[src/rtl/uart_mmio_pkg.sv]
// rtl/uart_mmio_pkg.sv - shared constants and types for the MMIO UART transmitter
// Purpose: register byte offsets, STATUS/CTRL bit positions, TX FSM state type
//          and the baud divisor clamp used by uart_tx_mmio.
// Ports:   none (package).
package uart_mmio_pkg;

   // Byte offsets within the 16-byte register window (only bits [3:2] decode).
   localparam logic [3:0] OFF_TXDATA = 4'h0;
   localparam logic [3:0] OFF_STATUS = 4'h4;
   localparam logic [3:0] OFF_BAUD   = 4'h8;
   localparam logic [3:0] OFF_CTRL   = 4'hC;

   // STATUS bit positions
   localparam int ST_BUSY    = 0;
   localparam int ST_FULL    = 1;
   localparam int ST_EMPTY   = 2;
   localparam int ST_OVF     = 3;
   localparam int ST_CNT_LSB = 8;

   // CTRL bit positions
   localparam int CTRL_TX_EN  = 0;
   localparam int CTRL_IRQ_EN = 1;

   typedef enum logic [1:0] {
      IDLE  = 2'd0,
      START = 2'd1,
      DATA  = 2'd2,
      STOP  = 2'd3
   } tx_state_t;

   // A programmed divisor of zero would never let a bit end; treat it as 1.
   function automatic logic [15:0] eff_div(input logic [15:0] div);
      return (div == 16'd0) ? 16'd1 : div;
   endfunction

endpackage

[src/rtl/sync_fifo.sv]
// rtl/sync_fifo.sv - single-clock FIFO with occupancy count
// Purpose: byte queue between the register interface and the serializer.
// Ports:   clk, reset (sync, active-high)
//          i_push/i_din  write side; a push while full is accepted only with a pop
//          i_pop/o_dout  read side; o_dout shows the head entry (first-word fall-through)
//          o_full, o_empty, o_count (0..DEPTH, DEPTH encoded distinctly from 0)
module sync_fifo #(
   parameter int WIDTH = 8,
   parameter int DEPTH = 8
) (
   input  logic                     clk,
   input  logic                     reset,
   input  logic                     i_push,
   input  logic [WIDTH-1:0]         i_din,
   input  logic                     i_pop,
   output logic [WIDTH-1:0]         o_dout,
   output logic                     o_full,
   output logic                     o_empty,
   output logic [$clog2(DEPTH):0]   o_count
);

   localparam int AW = $clog2(DEPTH);
   localparam logic [AW:0] FULL_CNT = (AW+1)'(DEPTH);

   logic [WIDTH-1:0] r_mem [DEPTH];
   logic [AW-1:0]    r_wr_ptr;
   logic [AW-1:0]    r_rd_ptr;
   logic [AW:0]      r_count;
   logic             w_push_ok;
   logic             w_pop_ok;

   assign o_full  = (r_count == FULL_CNT);
   assign o_empty = (r_count == '0);
   assign o_count = r_count;
   assign o_dout  = r_mem[r_rd_ptr];

   // Full plus simultaneous pop frees the head slot on the same edge.
   assign w_push_ok = i_push & (~o_full | i_pop);
   assign w_pop_ok  = i_pop & ~o_empty;

   always_ff @(posedge clk) begin
      if (w_push_ok) begin
         r_mem[r_wr_ptr] <= i_din;
      end
   end

   // Pointers are AW bits wide, so they wrap modulo DEPTH on their own.
   always_ff @(posedge clk) begin
      if (reset) begin
         r_wr_ptr <= '0;
         r_rd_ptr <= '0;
         r_count  <= '0;
      end else begin
         if (w_push_ok) r_wr_ptr <= r_wr_ptr + 1'b1;
         if (w_pop_ok)  r_rd_ptr <= r_rd_ptr + 1'b1;
         case ({w_push_ok, w_pop_ok})
            2'b10:   r_count <= r_count + 1'b1;
            2'b01:   r_count <= r_count - 1'b1;
            default: r_count <= r_count;
         endcase
      end
   end

endmodule

[src/rtl/uart_tx_mmio.sv]
// rtl/uart_tx_mmio.sv - memory-mapped 8N1 UART transmitter with TX FIFO
// Purpose: decodes core loads/stores in a 16-byte window at BASE_ADDR, queues
//          TXDATA bytes and serializes them LSB first at BAUDDIV clocks per bit.
// Ports:   clk, reset (sync, active-high)
//          mem_read, mem_write, addr, write_data  core data-memory bus
//          read_data  combinational load data, 0 unless a hit load
//          sel        address window hit, used outside to mux against RAM
//          uart_tx    serial line, idles high
//          irq        registered level interrupt: irq_en & fifo empty & idle
module uart_tx_mmio
   import uart_mmio_pkg::*;
#(
   parameter logic [31:0] BASE_ADDR   = 32'h1000_0000,
   parameter int          FIFO_DEPTH  = 8,
   parameter logic [15:0] DEFAULT_DIV = 16'd868
) (
   input  logic        clk,
   input  logic        reset,
   input  logic        mem_read,
   input  logic        mem_write,
   input  logic [31:0] addr,
   input  logic [31:0] write_data,
   output logic [31:0] read_data,
   output logic        sel,
   output logic        uart_tx,
   output logic        irq
);

   localparam int CW = $clog2(FIFO_DEPTH) + 1;

   logic            w_hit;
   logic            w_wr;
   logic            w_rd;
   logic [3:0]      w_reg;
   logic            w_push;
   logic            w_pop;
   logic [7:0]      w_fifo_dout;
   logic            w_full;
   logic            w_empty;
   logic [CW-1:0]   w_count;
   logic            w_busy;
   logic            w_bit_end;
   logic            w_can_start;
   logic [15:0]     w_div_m1;
   logic [31:0]     w_status;
   logic            w_unused;

   logic [15:0]     r_baud_div;
   logic [1:0]      r_ctrl;
   logic            r_ovf;
   logic            r_irq;
   tx_state_t       r_state;
   logic [7:0]      r_shift;
   logic [2:0]      r_bit_cnt;
   logic [15:0]     r_baud_cnt;
   logic            r_tx;

   assign w_hit  = (addr[31:4] == BASE_ADDR[31:4]);
   assign sel    = w_hit;
   assign w_wr   = mem_write & w_hit;
   assign w_rd   = mem_read & w_hit;
   assign w_reg  = {addr[3:2], 2'b00};
   assign w_push = w_wr & (w_reg == OFF_TXDATA);
   assign w_unused = &{1'b0, addr[1:0], write_data[31:16]};

   sync_fifo #(
      .WIDTH (8),
      .DEPTH (FIFO_DEPTH)
   ) u_fifo (
      .clk     (clk),
      .reset   (reset),
      .i_push  (w_push),
      .i_din   (write_data[7:0]),
      .i_pop   (w_pop),
      .o_dout  (w_fifo_dout),
      .o_full  (w_full),
      .o_empty (w_empty),
      .o_count (w_count)
   );

   // Bit timer counts down from divisor-1; the divisor is sampled only on
   // reload, so a BAUDDIV change lands on the next bit boundary.
   assign w_div_m1    = eff_div(r_baud_div) - 16'd1;
   assign w_bit_end   = (r_baud_cnt == 16'd0);
   assign w_busy      = (r_state != IDLE);
   assign w_can_start = r_ctrl[CTRL_TX_EN] & ~w_empty;
   assign w_pop       = w_can_start & ((r_state == IDLE) | ((r_state == STOP) & w_bit_end));

   assign w_status = {20'd0, 4'(w_count), 4'd0, r_ovf, w_empty, w_full, w_busy};

   always_comb begin
      read_data = 32'h0;
      if (w_rd) begin
         case (w_reg)
            OFF_STATUS: read_data = w_status;
            OFF_BAUD:   read_data = {16'd0, r_baud_div};
            OFF_CTRL:   read_data = {30'd0, r_ctrl};
            default:    read_data = 32'h0;
         endcase
      end
   end

   always_ff @(posedge clk) begin
      if (reset) begin
         r_baud_div <= DEFAULT_DIV;
         r_ctrl     <= 2'b01;
         r_ovf      <= 1'b0;
         r_irq      <= 1'b0;
      end else begin
         if (w_wr && w_reg == OFF_BAUD) r_baud_div <= write_data[15:0];
         if (w_wr && w_reg == OFF_CTRL) r_ctrl     <= write_data[1:0];
         if (w_push && w_full && !w_pop) begin
            r_ovf <= 1'b1;
         end else if (w_wr && w_reg == OFF_STATUS && write_data[ST_OVF]) begin
            r_ovf <= 1'b0;
         end
         r_irq <= r_ctrl[CTRL_IRQ_EN] & w_empty & ~w_busy;
      end
   end

   always_ff @(posedge clk) begin
      if (reset) begin
         r_state    <= IDLE;
         r_tx       <= 1'b1;
         r_shift    <= 8'd0;
         r_bit_cnt  <= 3'd0;
         r_baud_cnt <= 16'd0;
      end else begin
         case (r_state)
            IDLE: begin
               r_tx <= 1'b1;
               if (w_pop) begin
                  r_shift    <= w_fifo_dout;
                  r_tx       <= 1'b0;
                  r_baud_cnt <= w_div_m1;
                  r_state    <= START;
               end
            end
            START: begin
               if (w_bit_end) begin
                  r_tx       <= r_shift[0];
                  r_shift    <= r_shift >> 1;
                  r_bit_cnt  <= 3'd0;
                  r_baud_cnt <= w_div_m1;
                  r_state    <= DATA;
               end else begin
                  r_baud_cnt <= r_baud_cnt - 16'd1;
               end
            end
            DATA: begin
               if (w_bit_end) begin
                  r_baud_cnt <= w_div_m1;
                  if (r_bit_cnt == 3'd7) begin
                     r_tx    <= 1'b1;
                     r_state <= STOP;
                  end else begin
                     r_tx      <= r_shift[0];
                     r_shift   <= r_shift >> 1;
                     r_bit_cnt <= r_bit_cnt + 3'd1;
                  end
               end else begin
                  r_baud_cnt <= r_baud_cnt - 16'd1;
               end
            end
            STOP: begin
               if (w_bit_end) begin
                  if (w_pop) begin
                     // Next byte waiting: go straight to its start bit.
                     r_shift    <= w_fifo_dout;
                     r_tx       <= 1'b0;
                     r_baud_cnt <= w_div_m1;
                     r_state    <= START;
                  end else begin
                     r_tx    <= 1'b1;
                     r_state <= IDLE;
                  end
               end else begin
                  r_baud_cnt <= r_baud_cnt - 16'd1;
               end
            end
            default: begin
               r_tx    <= 1'b1;
               r_state <= IDLE;
            end
         endcase
      end
   end

   assign uart_tx = r_tx;
   assign irq     = r_irq;

endmodule
[config.mk]
export PLATFORM = ihp-sg13g2
export DESIGN_NAME = uart_tx_mmio
export DESIGN_NICKNAME = d
export VERILOG_FILES = /design/src/rtl/uart_mmio_pkg.sv /design/src/rtl/sync_fifo.sv /design/src/rtl/uart_tx_mmio.sv
export SDC_FILE = /design/constraint.sdc
export NUM_CORES = 1
export LEC_CHECK = 0
export BUFFER_PORTS_ARGS = -buffer_cell sg13g2_buf_2
export CORE_MARGIN = 20
export CORE_UTILIZATION = 50
export DETAILED_ROUTE_END_ITERATION = 16
export GPL_TIMING_DRIVEN = 0
export PLACE_DENSITY = 0.75
export SLEW_MARGIN = 20
export SYNTH_ARGS = -nofsm -noshare
export SYNTH_HDL_FRONTEND = slang
export SYNTH_SLANG_ARGS = --single-unit
[constraint.sdc]
create_clock -name clk -period 1.5 [get_ports clk]
set_input_delay 0.225 -clock clk [delete_from_list [all_inputs] [get_ports clk]]
set_output_delay 0.225 -clock clk [all_outputs]
set_load 0.02 [all_outputs]
Word-level counts from Yosys, hierarchy flattened
Memories as Yosys holds them, arrays and structs flattened. A register that Yosys moved wholly into a read port is not among the register bits.
Cells that the tools add are included.

cells by class
  shifts and indexed selects = 0
  bitwise logic cells = 15
  mux-type cells = 37
  reduce and logical (&&, ||, !) cells = 21
  div/mod/pow operators = 0
  add/sub/neg operators = 7
  order comparisons = 0
  multiply operators = 0
  equal/unequal tests = 17

operators by type and width
  cell                   count
  $pmux 16 s3            2
  $mux 16                5
  $mux 8                 5
  $logic_not 16->1       2
  $pmux 8 s4             1
  $sub 16x1->16 const B  2
  $eq 28x25->1 const B   1
  $mux 3                 5
  $and 1x1->1            10
  $eq 2x2->1 const B     5
  $mux 1                 10
  $mux 2                 5
  $ne 2x2->1 const B     5
  $add 3x1->3 const B    3
  $logic_not 4->1        2
  $pmux 2 s4             1
  $pmux 4 s2             1
  $reduce_and 4->1       2
  $reduce_bool 2->1      4
  $eq 2x1->1 const B     3
  $logic_and 1x1->1      6
  $pmux 3 s2             1
  $reduce_and 5->1       1
  $add 4x1->4 const B    1
  other kinds (11)       14

storage, ports and cells
  input port bits = 68
  RAM bits = 64
  ROM bits = 0
  register bits = 60
  output and inout bits = 35
  word-level logic and storage cells = 110
  memories kept = 1
  latch bits = 0

memory list
  memory        words  width  read ports  clocked after Yosys merged registers in  write ports  RTL line         RTL
  u_fifo.r_mem  8      8      1           1                                        1            sync_fifo.sv:25  logic [WIDTH-1:0] r_mem [DEPTH];

Longest topological paths before layout
Gate-level depths: netlist (run 1).

  depth after elaboration = 8
  gate-level depth with buffers = 9
  gate-level depth less buffers = 6

By module
From an unflattened synthesis (run 1), not the netlist that was laid out.

unflattened totals
  cell total of the unflattened synthesis = 700
  area, all modules = 12,932.3 µm²

modules (own cells, without submodules)
  module        area each (µm²)  times used  cells an instance  sequential area each (µm²)
  sync_fifo     6,575.4          1           250                3,772.1
  uart_tx_mmio  6,356.9          1           450                2,449.4

Least setup slack after synthesis (run 1)
Ideal clock, no wire load.

  path kind = input -> output
  start point = input addr[7]
  end point = output read_data[4]
  arrival time = 1.354 ns
  stages on the path = 7
  required time = 1.275 ns
  path slack = -0.079 ns
  cells stage by stage = or4_1 nor4_1 and3_1 buf_2 nand2_1 buf_1 nor3_1

between the ends
  cells in the longest elaborated chain, start to end = 3

ends and longest elaborated chain
  element          RTL line            RTL
  start, declared  uart_tx_mmio.sv:21  input logic [31:0] addr,
  $eq 28x25->1     uart_tx_mmio.sv:58  assign w_hit = (addr[31:4] == BASE_ADDR[31:4]);
  named net sel    uart_tx_mmio.sv:24  output logic sel,
  $and 1x1->1      uart_tx_mmio.sv:61  assign w_rd = mem_read & w_hit;
  $mux 16          uart_tx_mmio.sv:93  if (w_rd) begin
  end, declared    uart_tx_mmio.sv:23  output logic [31:0] read_data,

The timed path passes the listed nets, and every way through them passes these cells.

Worst setup path in the final report (run 1)
  start point = register r_baud_cnt[3]
  end point = memory u_fifo.r_mem[3][5]

between the ends
  cells in the longest elaborated chain, start to end = 8

ends and longest elaborated chain
  element                       RTL line             RTL
  start, declared               uart_tx_mmio.sv:55   logic [15:0] r_baud_cnt;
  start signal, assigned        uart_tx_mmio.sv:135  r_baud_cnt <= w_div_m1;
  start signal, assigned        uart_tx_mmio.sv:144  r_baud_cnt <= w_div_m1;
  start signal, assigned        uart_tx_mmio.sv:147  r_baud_cnt <= r_baud_cnt - 16'd1;
  $logic_not 16->1              uart_tx_mmio.sv:84   assign w_bit_end = (r_baud_cnt == 16'd0);
  $and 1x1->1                   uart_tx_mmio.sv:87   assign w_pop = w_can_start & ((r_state == IDLE) | ((r_state == STOP) & w_bit_end));
  $or 1x1->1                    uart_tx_mmio.sv:87
  $and 1x1->1                   uart_tx_mmio.sv:87
  $or 1x1->1                    sync_fifo.sv:38      assign w_push_ok = i_push & (~o_full | i_pop);
  $and 1x1->1                   sync_fifo.sv:38
  $mux 1                        sync_fifo.sv:42      if (w_push_ok) begin
  $mux 1 (not written as such)  sync_fifo.sv:43      r_mem[r_wr_ptr] <= i_din;
  end, declared                 sync_fifo.sv:25

No other way between the ends.

==> impl_metrics.csv, run 1 <==
group,metric,value,unit
floorplan,rows,41,
global_route,grt_antenna_before_repair,0,
synth,ys_warn_count,1,
timing,setup_slack,-0.230,ns
status,status,"finished with violations",
worst_setup_path,end_kind,"flop",
worst_setup_path,critPathMaxStageDelay,0.21,ns
place,portBuffers,58,
worst_setup_path,ff2ff_path_depth,11,
global_route,grt_pass1_vias,6092,
floorplan,ios,103,
worst_setup_path,crit_chain,"nor3_2 > nand3_1 > buf_4 > o21ai_1 > buf_1 > and3_2 > buf_8 > nand3_1 > buf_4 > buf_16 > mux2_1",
worst_setup_path,r2r_end,"u_fifo.r_mem[3][5]",
worst_setup_path,reg2reg_from,"r_baud_cnt[3]",
synth,synth_area,12800,um2
floorplan,die_area,40000,um2
timing,setup_violations,93,
timing,timing.fmax,0.578,GHz
power,power.density,716,nW/um2
timing,slew_headroom,90.4,%
synth,syn_area_per_cell,18.2,um2
floorplan,fp.dieW,200,um
worst_setup_path,path_class,"flop to flop",
timing,hold_viol,0,
synth,yosys_register_bits,127,
global_route,gr-usage-all-layers,9.22,%
layout,final_layout_size_suffix_gt1_share,20.1,%
min_path,hold_class,"input pin to flop",
flow_run,maxCapViolCount,0,
min_path,min_to,"r_baud_div[8]",
worst_setup_path,slowest_stage,"dfrbpq_1",
min_path,hold_depth,3,
layout,area_growth,33.9,%
place,place_inst,935,
synth,synth_cells,704,
routing,wirelength,28300,um
layout,finalNetCount,1086,
worst_setup_path,reg2reg_slack,-0.23,ns
timing,drv_fanout,1,
timing,worstMarginPinSlew,0.241,ns
worst_setup_path,crit_path_start_kind,"flop",
routing,drt_iter0_drc,282,
timing,min_period,1.73,ns
routing,drc_errors,0,
layout,final_cells,1017,
worst_setup_path,cp_max_fo,8,
layout,final_util,69.2,%
layout,nFillCells,1089,
worst_setup_path,cp_data_required_time,1.75,ns
routing,num_vias,6114,
clock_network,cts_tree,"done",
layout,n_antenna_cell,0,
timing,post-route-period-util,115,%
floorplan,coreArea,24800,um2
routing,postRouteAntennaNets,0,
floorplan,start_util,51.7,%
global_route,grt_pass1_wl,41900,um
place,globalplace.congestion,0.514,
clock_network,clkSinkCount,127,
global_route,grt-ovfl-total,0,
clock_network,htreeDepth,5,
timing,skew,0.00841,ns
routing,drt_pass1_iterations,5,
floorplan,die_y,200,um
routing,routed_via_density,6.01,
clock_network,holdBufCountCts,0,
timing,slew_viol_final,0,
routing,wl_per_cell,27.8,um
min_path,holdCritStartpoint,"write_data[8]",
timing,grt_setup_unrepaired,"yes",
synth,ys_seq_area_share,48.6,%
worst_setup_path,arrival,1.98,ns
power,leakage,0.617,uW
power,vdd_drop_max,0.00877,V
clock_network,cts_buffers,49,
status,failed_checks,"fanout limit, setup timing",
global_route,grt_max_degree,17,
clock_network,cts_root_buf,"buf_8",
clock_network,clock_latency,0.37,ns
place,dp_hpwl,19800,um
synth,synthFlopType,"dfrbpq_1",
clock_network,ctsLongestPathBuffers,3,
synth,yosysUniqueCellTypes,35,
floorplan,tap_cells,0,
clock_network,cts.clk_slew.worst_paths,0.03,ns
[final cells by class]
class                           instances  area, um2  share of cell area, %
Sequential cell                       127       6230                   36.4
Multi-Input combinational cell        479       6010                   35.0
Timing Repair Buffer                  129       1560                   9.08
Clock buffer                           49       1500                   8.78
Tie cell                              143       1040                   6.06
Buffer                                 73        709                   4.14
Inverter                               16       87.1                  0.508
Clock inverter                          1       5.44                 0.0318
[synth_stat cells, types with 2 or more instances]
master | count | share of area (%)
dfrbpq_1 | 127 | 49
mux2_1 | 85 | 12
a21oi_1 | 62 | 4.4
buf_1 | 61 | 3.5
nor2_1 | 60 | 3.4
o21ai_1 | 34 | 2.4
and2_1 | 31 | 2.2
nor2b_1 | 24 | 1.7
nand2_1 | 23 | 1.3
a22oi_1 | 21 | 1.8
nand3_1 | 21 | 1.5
inv_1 | 16 | 0.68
mux4_1 | 16 | 4.8
nand4_1 | 15 | 1.3
nor4_1 | 14 | 1.2
nor3_1 | 12 | 0.85
buf_2 | 8 | 0.57
buf_4 | 8 | 0.91
xnor2_1 | 8 | 0.91
and3_1 | 7 | 0.69
or4_1 | 7 | 0.79
xor2_1 | 7 | 0.79
nand2b_1 | 6 | 0.43
or2_1 | 6 | 0.43
a21o_1 | 5 | 0.50
and4_1 | 4 | 0.45
buf_8 | 3 | 0.55
nand3b_1 | 3 | 0.30
nor4_2 | 3 | 0.51
a221oi_1 | 2 | 0.23
[placed cells by master (no fill, tap or decap), types with 21 or more instances in the layout]
cell type  Yosys  layout
a22oi_1       21      21
nor2_1        60      48
and2_1        31      30
nand3_1       21      21
tiehi          1     127
buf_2          8      62
o21ai_1       34      34
mux2_1        85      85
nor2b_1       24      24
buf_8          3      59
dfrbpq_1     127     121
buf_16         0      21
buf_1         61      99
a21oi_1       62      54
[metal layers]
metal | routed length, um | vias to the layer above | GRT usage (%)
Metal1 | - | 3089 | -
Metal5 | 0 | - | 0
Metal4 | 1260 | 0 | 0.101
Metal2 | 15400 | 2817 | 23.7
Metal3 | 11700 | 208 | 14.1
[through the flow]
step	power, uW	worst slack (ns)	TNS [ns]	area [um2]	hold WS, ns
after floorplan	6500	-0.0579	-1.24	13800	0.273
after global placement	6920	-0.362	-23.95	14400	0.288
after detailed placement	7030	-0.430	-32.89	14600	0.298
after CTS	11700	-0.180	-10.37	16500	0.0513
after global routing	12700	-0.361	-25.46	17100	0.0470
final	12300	-0.230	-14.24	17100	0.0718
[worst max path at each step]
stage,start,to,slack [ns],cells after the start
global route,r_baud_cnt[3],u_fifo.r_mem[3][3],-0.36,11
detailed placement,u_fifo.o_count[0],r_baud_cnt[12],-0.43,11
floorplan,r_baud_cnt[9],u_fifo.r_mem[1][0],-0.06,8
global placement,r_baud_cnt[9],u_fifo.r_mem[1][6],-0.36,8
CTS,r_baud_cnt[10],u_fifo.r_mem[5][2],-0.18,10
finish,r_baud_cnt[3],u_fifo.r_mem[3][5],-0.23,11
[logic make-up (layout without fill, tap and decap cells)]
logic type	count (synthesis)	after routing	share of synthesized area (%)
other	2	143	0.113
AOI/OAI and AO/OA	124	124	9.31
xor gates and xnor gates	15	15	1.70
and+or+nand+nor	239	239	17.3
muxes	101	101	16.8
buffers and inverters	96	268	6.17
DFF	127	127	48.6
[state kept, by name, indices dropped and copies added, names as in the netlist, 2 cells and up, named ones only]
register,count
u_fifo.r_wr_ptr,3
r_shift,8
r_baud_cnt,16
r_state,2
r_ctrl,2
u_fifo.o_count,4
r_baud_div,16
u_fifo.r_mem,64
u_fifo.r_rd_ptr,3
r_bit_cnt,3
[timing repair]
| action | 4_1_cts | 5_1_grt |
|---|---|---|
| endpoints found under the hold margin | 0 | 0 |
| pin swaps | 27 | 54 |
| gates resized for setup | 62 | 52 |
| endpoints found under the setup margin | 118 | 128 |
| setup buffers | 26 | 14 |
[critical path: cells and delay by family (launching register included)]
family | cells | cell delay (ns)
AOI/OAI and AO/OA | 1 | 0.11
buffers and inverters | 5 | 0.51
DFF | 1 | 0.21
muxes | 1 | 0.13
and+or+nand+nor | 4 | 0.64
[where the power goes]
| group | switching (uW) | internal, uW |
|---|---|---|
| registers | 147 | 4940 |
| clock network | 1270 | 3160 |
| logic | 1460 | 1290 |
Power figures use the tool's default switching activity.
==> run 2: changes to the inputs <==
--- a/config.mk
+++ b/config.mk
@@ -7,10 +7,9 @@
 export LEC_CHECK = 0
 export BUFFER_PORTS_ARGS = -buffer_cell sg13g2_buf_2
 export CORE_MARGIN = 20
-export CORE_UTILIZATION = 50
+export CORE_UTILIZATION = 40
 export DETAILED_ROUTE_END_ITERATION = 16
 export GPL_TIMING_DRIVEN = 0
-export PLACE_DENSITY = 0.75
 export SLEW_MARGIN = 20
 export SYNTH_ARGS = -nofsm -noshare
 export SYNTH_HDL_FRONTEND = slang
==> run 2 against run 1 <==
The flow still finishes with violations (fanout limit, setup timing). Combinational power grew 3%. Sequential share of layout area grew 0.18 points. Final cell count grew 1.6%. Total power grew 1.0%. First-iteration DRC count grew 37%. Die area grew 20%. Critical path depth shrank 1. Sequential cell count is the same.
==> impl_metrics.csv, run 2 (synthesized netlist as in run 1, its figures left out) <==
group,metric,value,unit
worst_setup_path,cp_max_fo,8,
layout,largest_reg_flops,64,
status,status,"finished with violations",
min_path,holdCritStartpoint,"write_data[4]",
routing,wl_per_cell,28.0,um
place,dp_hpwl,20600,um
timing,holdWs,0.0694,ns
routing,postRouteAntennaNets,0,
routing,drt_iter0_drc,386,
clock_network,htreeDepth,5,
timing,drv_fanout,1,
global_route,gr-usage-all-layers,8.02,%
clock_network,ctsLongestPathBuffers,3,
timing,slew_headroom,86.7,%
place,place_inst,935,
layout,nFillCells,1642,
routing,wirelength,28900,um
floorplan,die_area,47900,um2
global_route,grt_pass1_vias,6103,
layout,final_util,54.9,%
worst_setup_path,cp_num_buf_inv,4,
layout,finalNetCount,1102,
status,failed_checks,"fanout limit, setup timing",
worst_setup_path,end_kind,"flop",
floorplan,die_y,219,um
layout,final_cells,1033,
layout,n_antenna_cell,0,
worst_setup_path,crit_path_start,"r_baud_cnt[11]",
worst_setup_path,reg2reg_from,"r_baud_cnt[11]",
clock_network,cts_buffers,49,
clock_network,clkSinkCount,127,
timing,fin_tns_setup,-12.80,ns
worst_setup_path,cpMostUsedCell,"or4_1",
layout,area_growth,33.2,%
timing,slew_viol_final,0,
global_route,grt_max_degree,17,
global_route,grt-ovfl-total,0,
layout,layout_common_cells,"tiehi (127), dfrbpq_1 (121), buf_1 (110), mux2_1 (85), buf_2 (79)",
timing,worstMarginPinSlew,0.333,ns
floorplan,start_util,41.2,%
global_route,grt_pass1_wl,43500,um
routing,drt_pass1_iterations,4,
layout,final_layout_size_suffix_gt1_share,20.1,%
layout,largest-register,"u_fifo.r_mem",
clock_network,cts.clk_slew.worst_paths,0.02,ns
place,placed_cell_area,14600,um2
worst_setup_path,crit_path_start_kind,"flop",
routing,routed_via_density,5.88,
timing,grt_setup_unrepaired,"yes",
flow_run,maxCapViolCount,0,
worst_setup_path,arrival,1.94,ns
min_path,hold_class,"input pin to flop",
floorplan,coreArea,31000,um2
timing,timing.fmax,0.590,GHz
power,leakage,0.995,uW
timing,skew,0.0106,ns
timing,setup_violations,101,
global_route,grt_antenna_before_repair,0,
timing,min_period,1.69,ns
routing,drc_errors,0,
floorplan,ios,103,
worst_setup_path,path_class,"flop to flop",
worst_setup_path,cp_top_family,"simple AND/OR/NAND/NOR gates",
place,portBuffers,58,
clock_network,cts_root_buf,"buf_8",
floorplan,tap_cells,0,
place,globalplace.congestion,0.493,
clock_network,cts_tree,"done",
layout,fin_area,17100,um2
power,power.density,727,nW/um2
layout,largestRegisters,"u_fifo.r_mem (64), r_baud_cnt (16), r_baud_div (16)",
timing,setup_slack,-0.194,ns
worst_setup_path,crit_chain,"or4_1 > or4_1 > o21ai_1 > buf_1 > and3_1 > buf_8 > nand3_1 > buf_4 > buf_16 > mux2_1",
timing,hold_viol,0,
routing,num_vias,6079,
timing,post-route-period-util,113,%
floorplan,fp.dieW,219,um
floorplan,rows,46,
worst_setup_path,critPathMaxStageDelay,0.25,ns
power,vdd_drop_max,0.00702,V
layout,final_common_cell,"tiehi",
clock_network,clock_latency,0.37,ns
worst_setup_path,slowest_stage,"or4_1",
worst_setup_path,cp_data_required_time,1.74,ns
-- run 2: cell count changes in the layout (fill, tap and decap cells not counted), moves of 2 or more --
| cell | delta |
|---|---|
| nor3_1 | -2 |
| buf_1 | +11 |
| nor2_2 | -4 |
| buf_2 | +17 |
| nor2_1 | +4 |
| buf_16 | -2 |
| nor3_2 | +2 |
| a21oi_2 | -2 |
| buf_8 | -9 |
| a21oi_1 | +2 |
-- run 2: repair_timing --
action / CTS / global route
cloned: 0 / 0
setup buffers: 43 / 16
hold buffers: 0 / 0
gates resized for setup: 75 / 28
setup endpoints to repair: 119 / 125
pin swaps: 55 / 29
-- run 2: area by class of cell --
cell class,instances,area (um2),share of cell area [%]
Sequential cell,127,6230,36.5
Buffer,72,671,3.94
Clock buffer,49,1500,8.82
Clock inverter,1,5.44,0.0319
Multi-Input combinational cell,479,6000,35.2
Inverter,16,88.9,0.521
Tie cell,143,1040,6.09
Timing Repair Buffer,146,1510,8.86
-- run 2: final timing paths --
check                           depth (start not counted)  slack [ns]                  to
worst min register to register                          2        0.30          r_shift[3]
worst min-delay path                                    2        0.07  u_fifo.r_mem[5][4]
worst max register to register                         10       -0.19  u_fifo.r_mem[3][5]
worst max-delay path                                   10       -0.19  u_fifo.r_mem[3][5]
-- run 2: metrics by stage --
step / setup slack, ns / total power, uW
after global placement: -0.328 / 6950
after detailed placement: -0.507 / 7040
final: -0.194 / 12400
after global routing: -0.266 / 12800
after CTS: -0.207 / 12100
after floorplan: -0.0579 / 6500
-- run 2: where the power goes --
group / total (uW) / internal [uW] / switching, uW
sequential: 5080 / 4940 / 143
clock: 4460 / 3160 / 1310
combinational: 2850 / 1370 / 1480
-- run 2: routing by layer --
metal / routed length [um] / up-vias / track usage [%]
Metal5: 0 / - / 0
Metal4: 1160 / 0 / 0.230
Metal3: 11700 / 183 / 11.9
Metal2: 16000 / 2775 / 21.0
Metal1: - / 3121 / -
==> run 3: changes to the inputs <==
--- a/config.mk
+++ b/config.mk
@@ -7,7 +7,7 @@
 export LEC_CHECK = 0
 export BUFFER_PORTS_ARGS = -buffer_cell sg13g2_buf_2
 export CORE_MARGIN = 20
-export CORE_UTILIZATION = 40
+export CORE_UTILIZATION = 43
 export DETAILED_ROUTE_END_ITERATION = 16
 export GPL_TIMING_DRIVEN = 0
 export SLEW_MARGIN = 20
==> constraint.sdc (replaced) <==
create_clock -name clk -period 1.9 [get_ports clk]
set_input_delay 0.285 -clock clk [delete_from_list [all_inputs] [get_ports clk]]
set_output_delay 0.285 -clock clk [all_outputs]
set_load 0.02 [all_outputs]
==> run 3 against run 2 <==
The run ends with fanout limit unresolved. Worst hold slack improved by 0.057 ns. Register-to-register slack better by 0.28 ns. Via count fell by 6.0%. Combinational power is 41% lower. Non-clock buffer count shrank 36. Final area shrank 4.7%. Critical path depth increased by 1. Worst setup slack gained 0.28 ns. Clock-buffer cell count did not move. Fmax decreased by 6.4%. Largest cell class unchanged.
==> impl_metrics.csv, run 3 (synthesized netlist as in run 1, its figures left out) <==
group,metric,value,unit
status,status,"finished with violations",
status,failed_checks,"fanout limit",
place,portBuffers,58,
floorplan,die_y,213,um
routing,route.metal4.wl,566,um
clock_network,clkSinkCount,127,
floorplan,tap_cells,0,
worst_setup_path,cp_top_family,"simple AND/OR/NAND/NOR gates",
global_route,gr-usage-all-layers,7.95,%
worst_setup_path,cp_num_buf_inv,5,
routing,wl_metal3,13000,um
routing,routed_via_density,5.73,
timing,min_period,1.81,ns
clock_network,cts_buffers,49,
layout,fin_area,16300,um2
clock_network,cts_tree,"done",
routing,num_vias,5716,
layout,final_layout_size_suffix_gt1_share,14.5,%
timing,timing.fmax,0.553,GHz
floorplan,start_util,44.7,%
timing,setup_violations,0,
worst_setup_path,crit_chain,"or4_1 > buf_4 > or4_1 > o21ai_1 > buf_1 > buf_1 > nand3_1 > buf_4 > nor4_2 > buf_8 > mux2_1",
timing,drv_fanout,1,
min_path,hold_class,"input pin to flop",
power,vdd_drop_max,0.00881,V
clock_network,ctsLongestPathBuffers,3,
worst_setup_path,cp_data_required_time,2.15,ns
clock_network,clock_latency,0.38,ns
layout,multi_input_area,5830,um2
routing,wirelength,26700,um
routing,drc_errors,0,
timing,slew_viol_final,0,
worst_setup_path,arrival,2.06,ns
worst_setup_path,end_kind,"flop",
place,placed_cell_area,14600,um2
routing,drt_pass1_iterations,4,
timing,post-route-period-util,95.3,%
worst_setup_path,slowest_stage,"or4_1",
power,finalPower,9170,uW
place,globalplace.congestion,0.577,
timing,holdWs,0.127,ns
routing,postRouteAntennaNets,0,
worst_setup_path,cp_max_fo,8,
power,power.density,564,nW/um2
layout,final_cells,997,
floorplan,rows,44,
layout,final_util,56.7,%
layout,layout_common_cells,"dfrbpq_1 (127), tiehi (127), buf_1 (98), mux2_1 (85), buf_2 (71)",
routing,drt_iter0_drc,245,
layout,n_antenna_cell,0,
place,dp_hpwl,20400,um
routing,wl_per_cell,26.8,um
global_route,grt_pass1_vias,5938,
worst_setup_path,critPathMaxStageDelay,0.24,ns
layout,nFillCells,1532,
worst_setup_path,path_class,"flop to flop",
floorplan,fp.dieW,213,um
floorplan,ios,103,
place,place_inst,935,
layout,largest-register,"u_fifo.r_mem",
power,leakage,0.874,uW
clock_network,cts_root_buf,"buf_8",
routing,drt-metal2-wl,13100,um
timing,worstMarginPinSlew,0.403,ns
timing,hold_viol,0,
floorplan,coreArea,28700,um2
layout,area_growth,27.0,%
flow_run,maxCapViolCount,0,
timing,grt_setup_unrepaired,"no",
timing,slew_headroom,83.9,%
layout,finalNetCount,1066,
global_route,grt_antenna_before_repair,0,
worst_setup_path,crit_path_start_kind,"flop",
global_route,grt_pass1_wl,40200,um
global_route,grt_max_degree,17,
clock_network,htreeDepth,5,
global_route,grt-ovfl-total,0,
layout,largestRegisters,"u_fifo.r_mem (64), r_baud_cnt (16), r_baud_div (16)",
floorplan,die_area,45200,um2
timing,skew,0.0115,ns
layout,seqCellArea,6220,um2
clock_network,cts.clk_slew.worst_paths,0.03,ns
layout,largest_reg_flops,64,
[run 3: cell types whose count changed in the layout (fill, tap and decap cells not counted), sizes merged]
cell and change:
buf -36
[run 3: final cells by class]
class / instances / area share (%)
multi-input combinational: 479 / 35.9
sequential: 127 / 38.3
timing repair buffer: 102 / 5.33
clock inverter: 1 / 0.0335
clock buffer: 49 / 9.25
buffer: 80 / 4.33
tie: 143 / 6.38
inverter: 16 / 0.536
[run 3: what timing repair did]
item / in CTS / in global routing
gates resized for setup: 4 / 8
setup buffers: 2 / 10
hold buffers: 0 / 0
pin swaps: 1 / 5
hold endpoints to repair: 0 / 0
setup endpoints to repair: 37 / 45
[run 3: tightest hold or removal path: stages]
cell	delay (ns)
buf_2	0.06
nor2_1	0.06
o21ai_1	0.06
[run 3: path summary, 6_finish.rpt]
check | from | endpoint | slack (ns) | cells past startpoint
worst min register to register | r_shift[1] | r_shift[1] | 0.30 | 2
worst max-delay path | r_baud_cnt[9] | u_fifo.r_mem[1][6] | 0.09 | 11
worst max register to register | r_baud_cnt[9] | u_fifo.r_mem[1][6] | 0.09 | 11
worst min-delay path | write_data[9] | r_baud_div[9] | 0.13 | 3
[run 3: metal layers]
| metal | part of all wire [%] | track usage, % | vias up |
|---|---|---|---|
| Metal5 | 0 | 0 | - |
| Metal4 | 2.1 | 0.128 | 0 |
| Metal3 | 49 | 14.0 | 102 |
| Metal2 | 49 | 18.0 | 2573 |
| Metal1 | - | - | 3041 |
[run 3: stage by stage]
| step | setup TNS [ns] | setup slack [ns] |
|---|---|---|
| 4_1_cts | 0 | 0.00187 |
| 2_1_floorplan | 0 | 0.201 |
| 6_report | 0 | 0.0901 |
| 3_3_place_gp | -0.112 | -0.0158 |
| 5_1_grt | 0 | 0.000905 |
| 3_5_place_dp | -2.71 | -0.157 |
[run 3: power breakdown]
group / total (uW) / internal, uW / switching [uW]
logic: 1690 / 658 / 1030
clock network: 3500 / 2490 / 1010
registers: 3980 / 3900 / 84.0
total: 9170 / 7050 / 2120
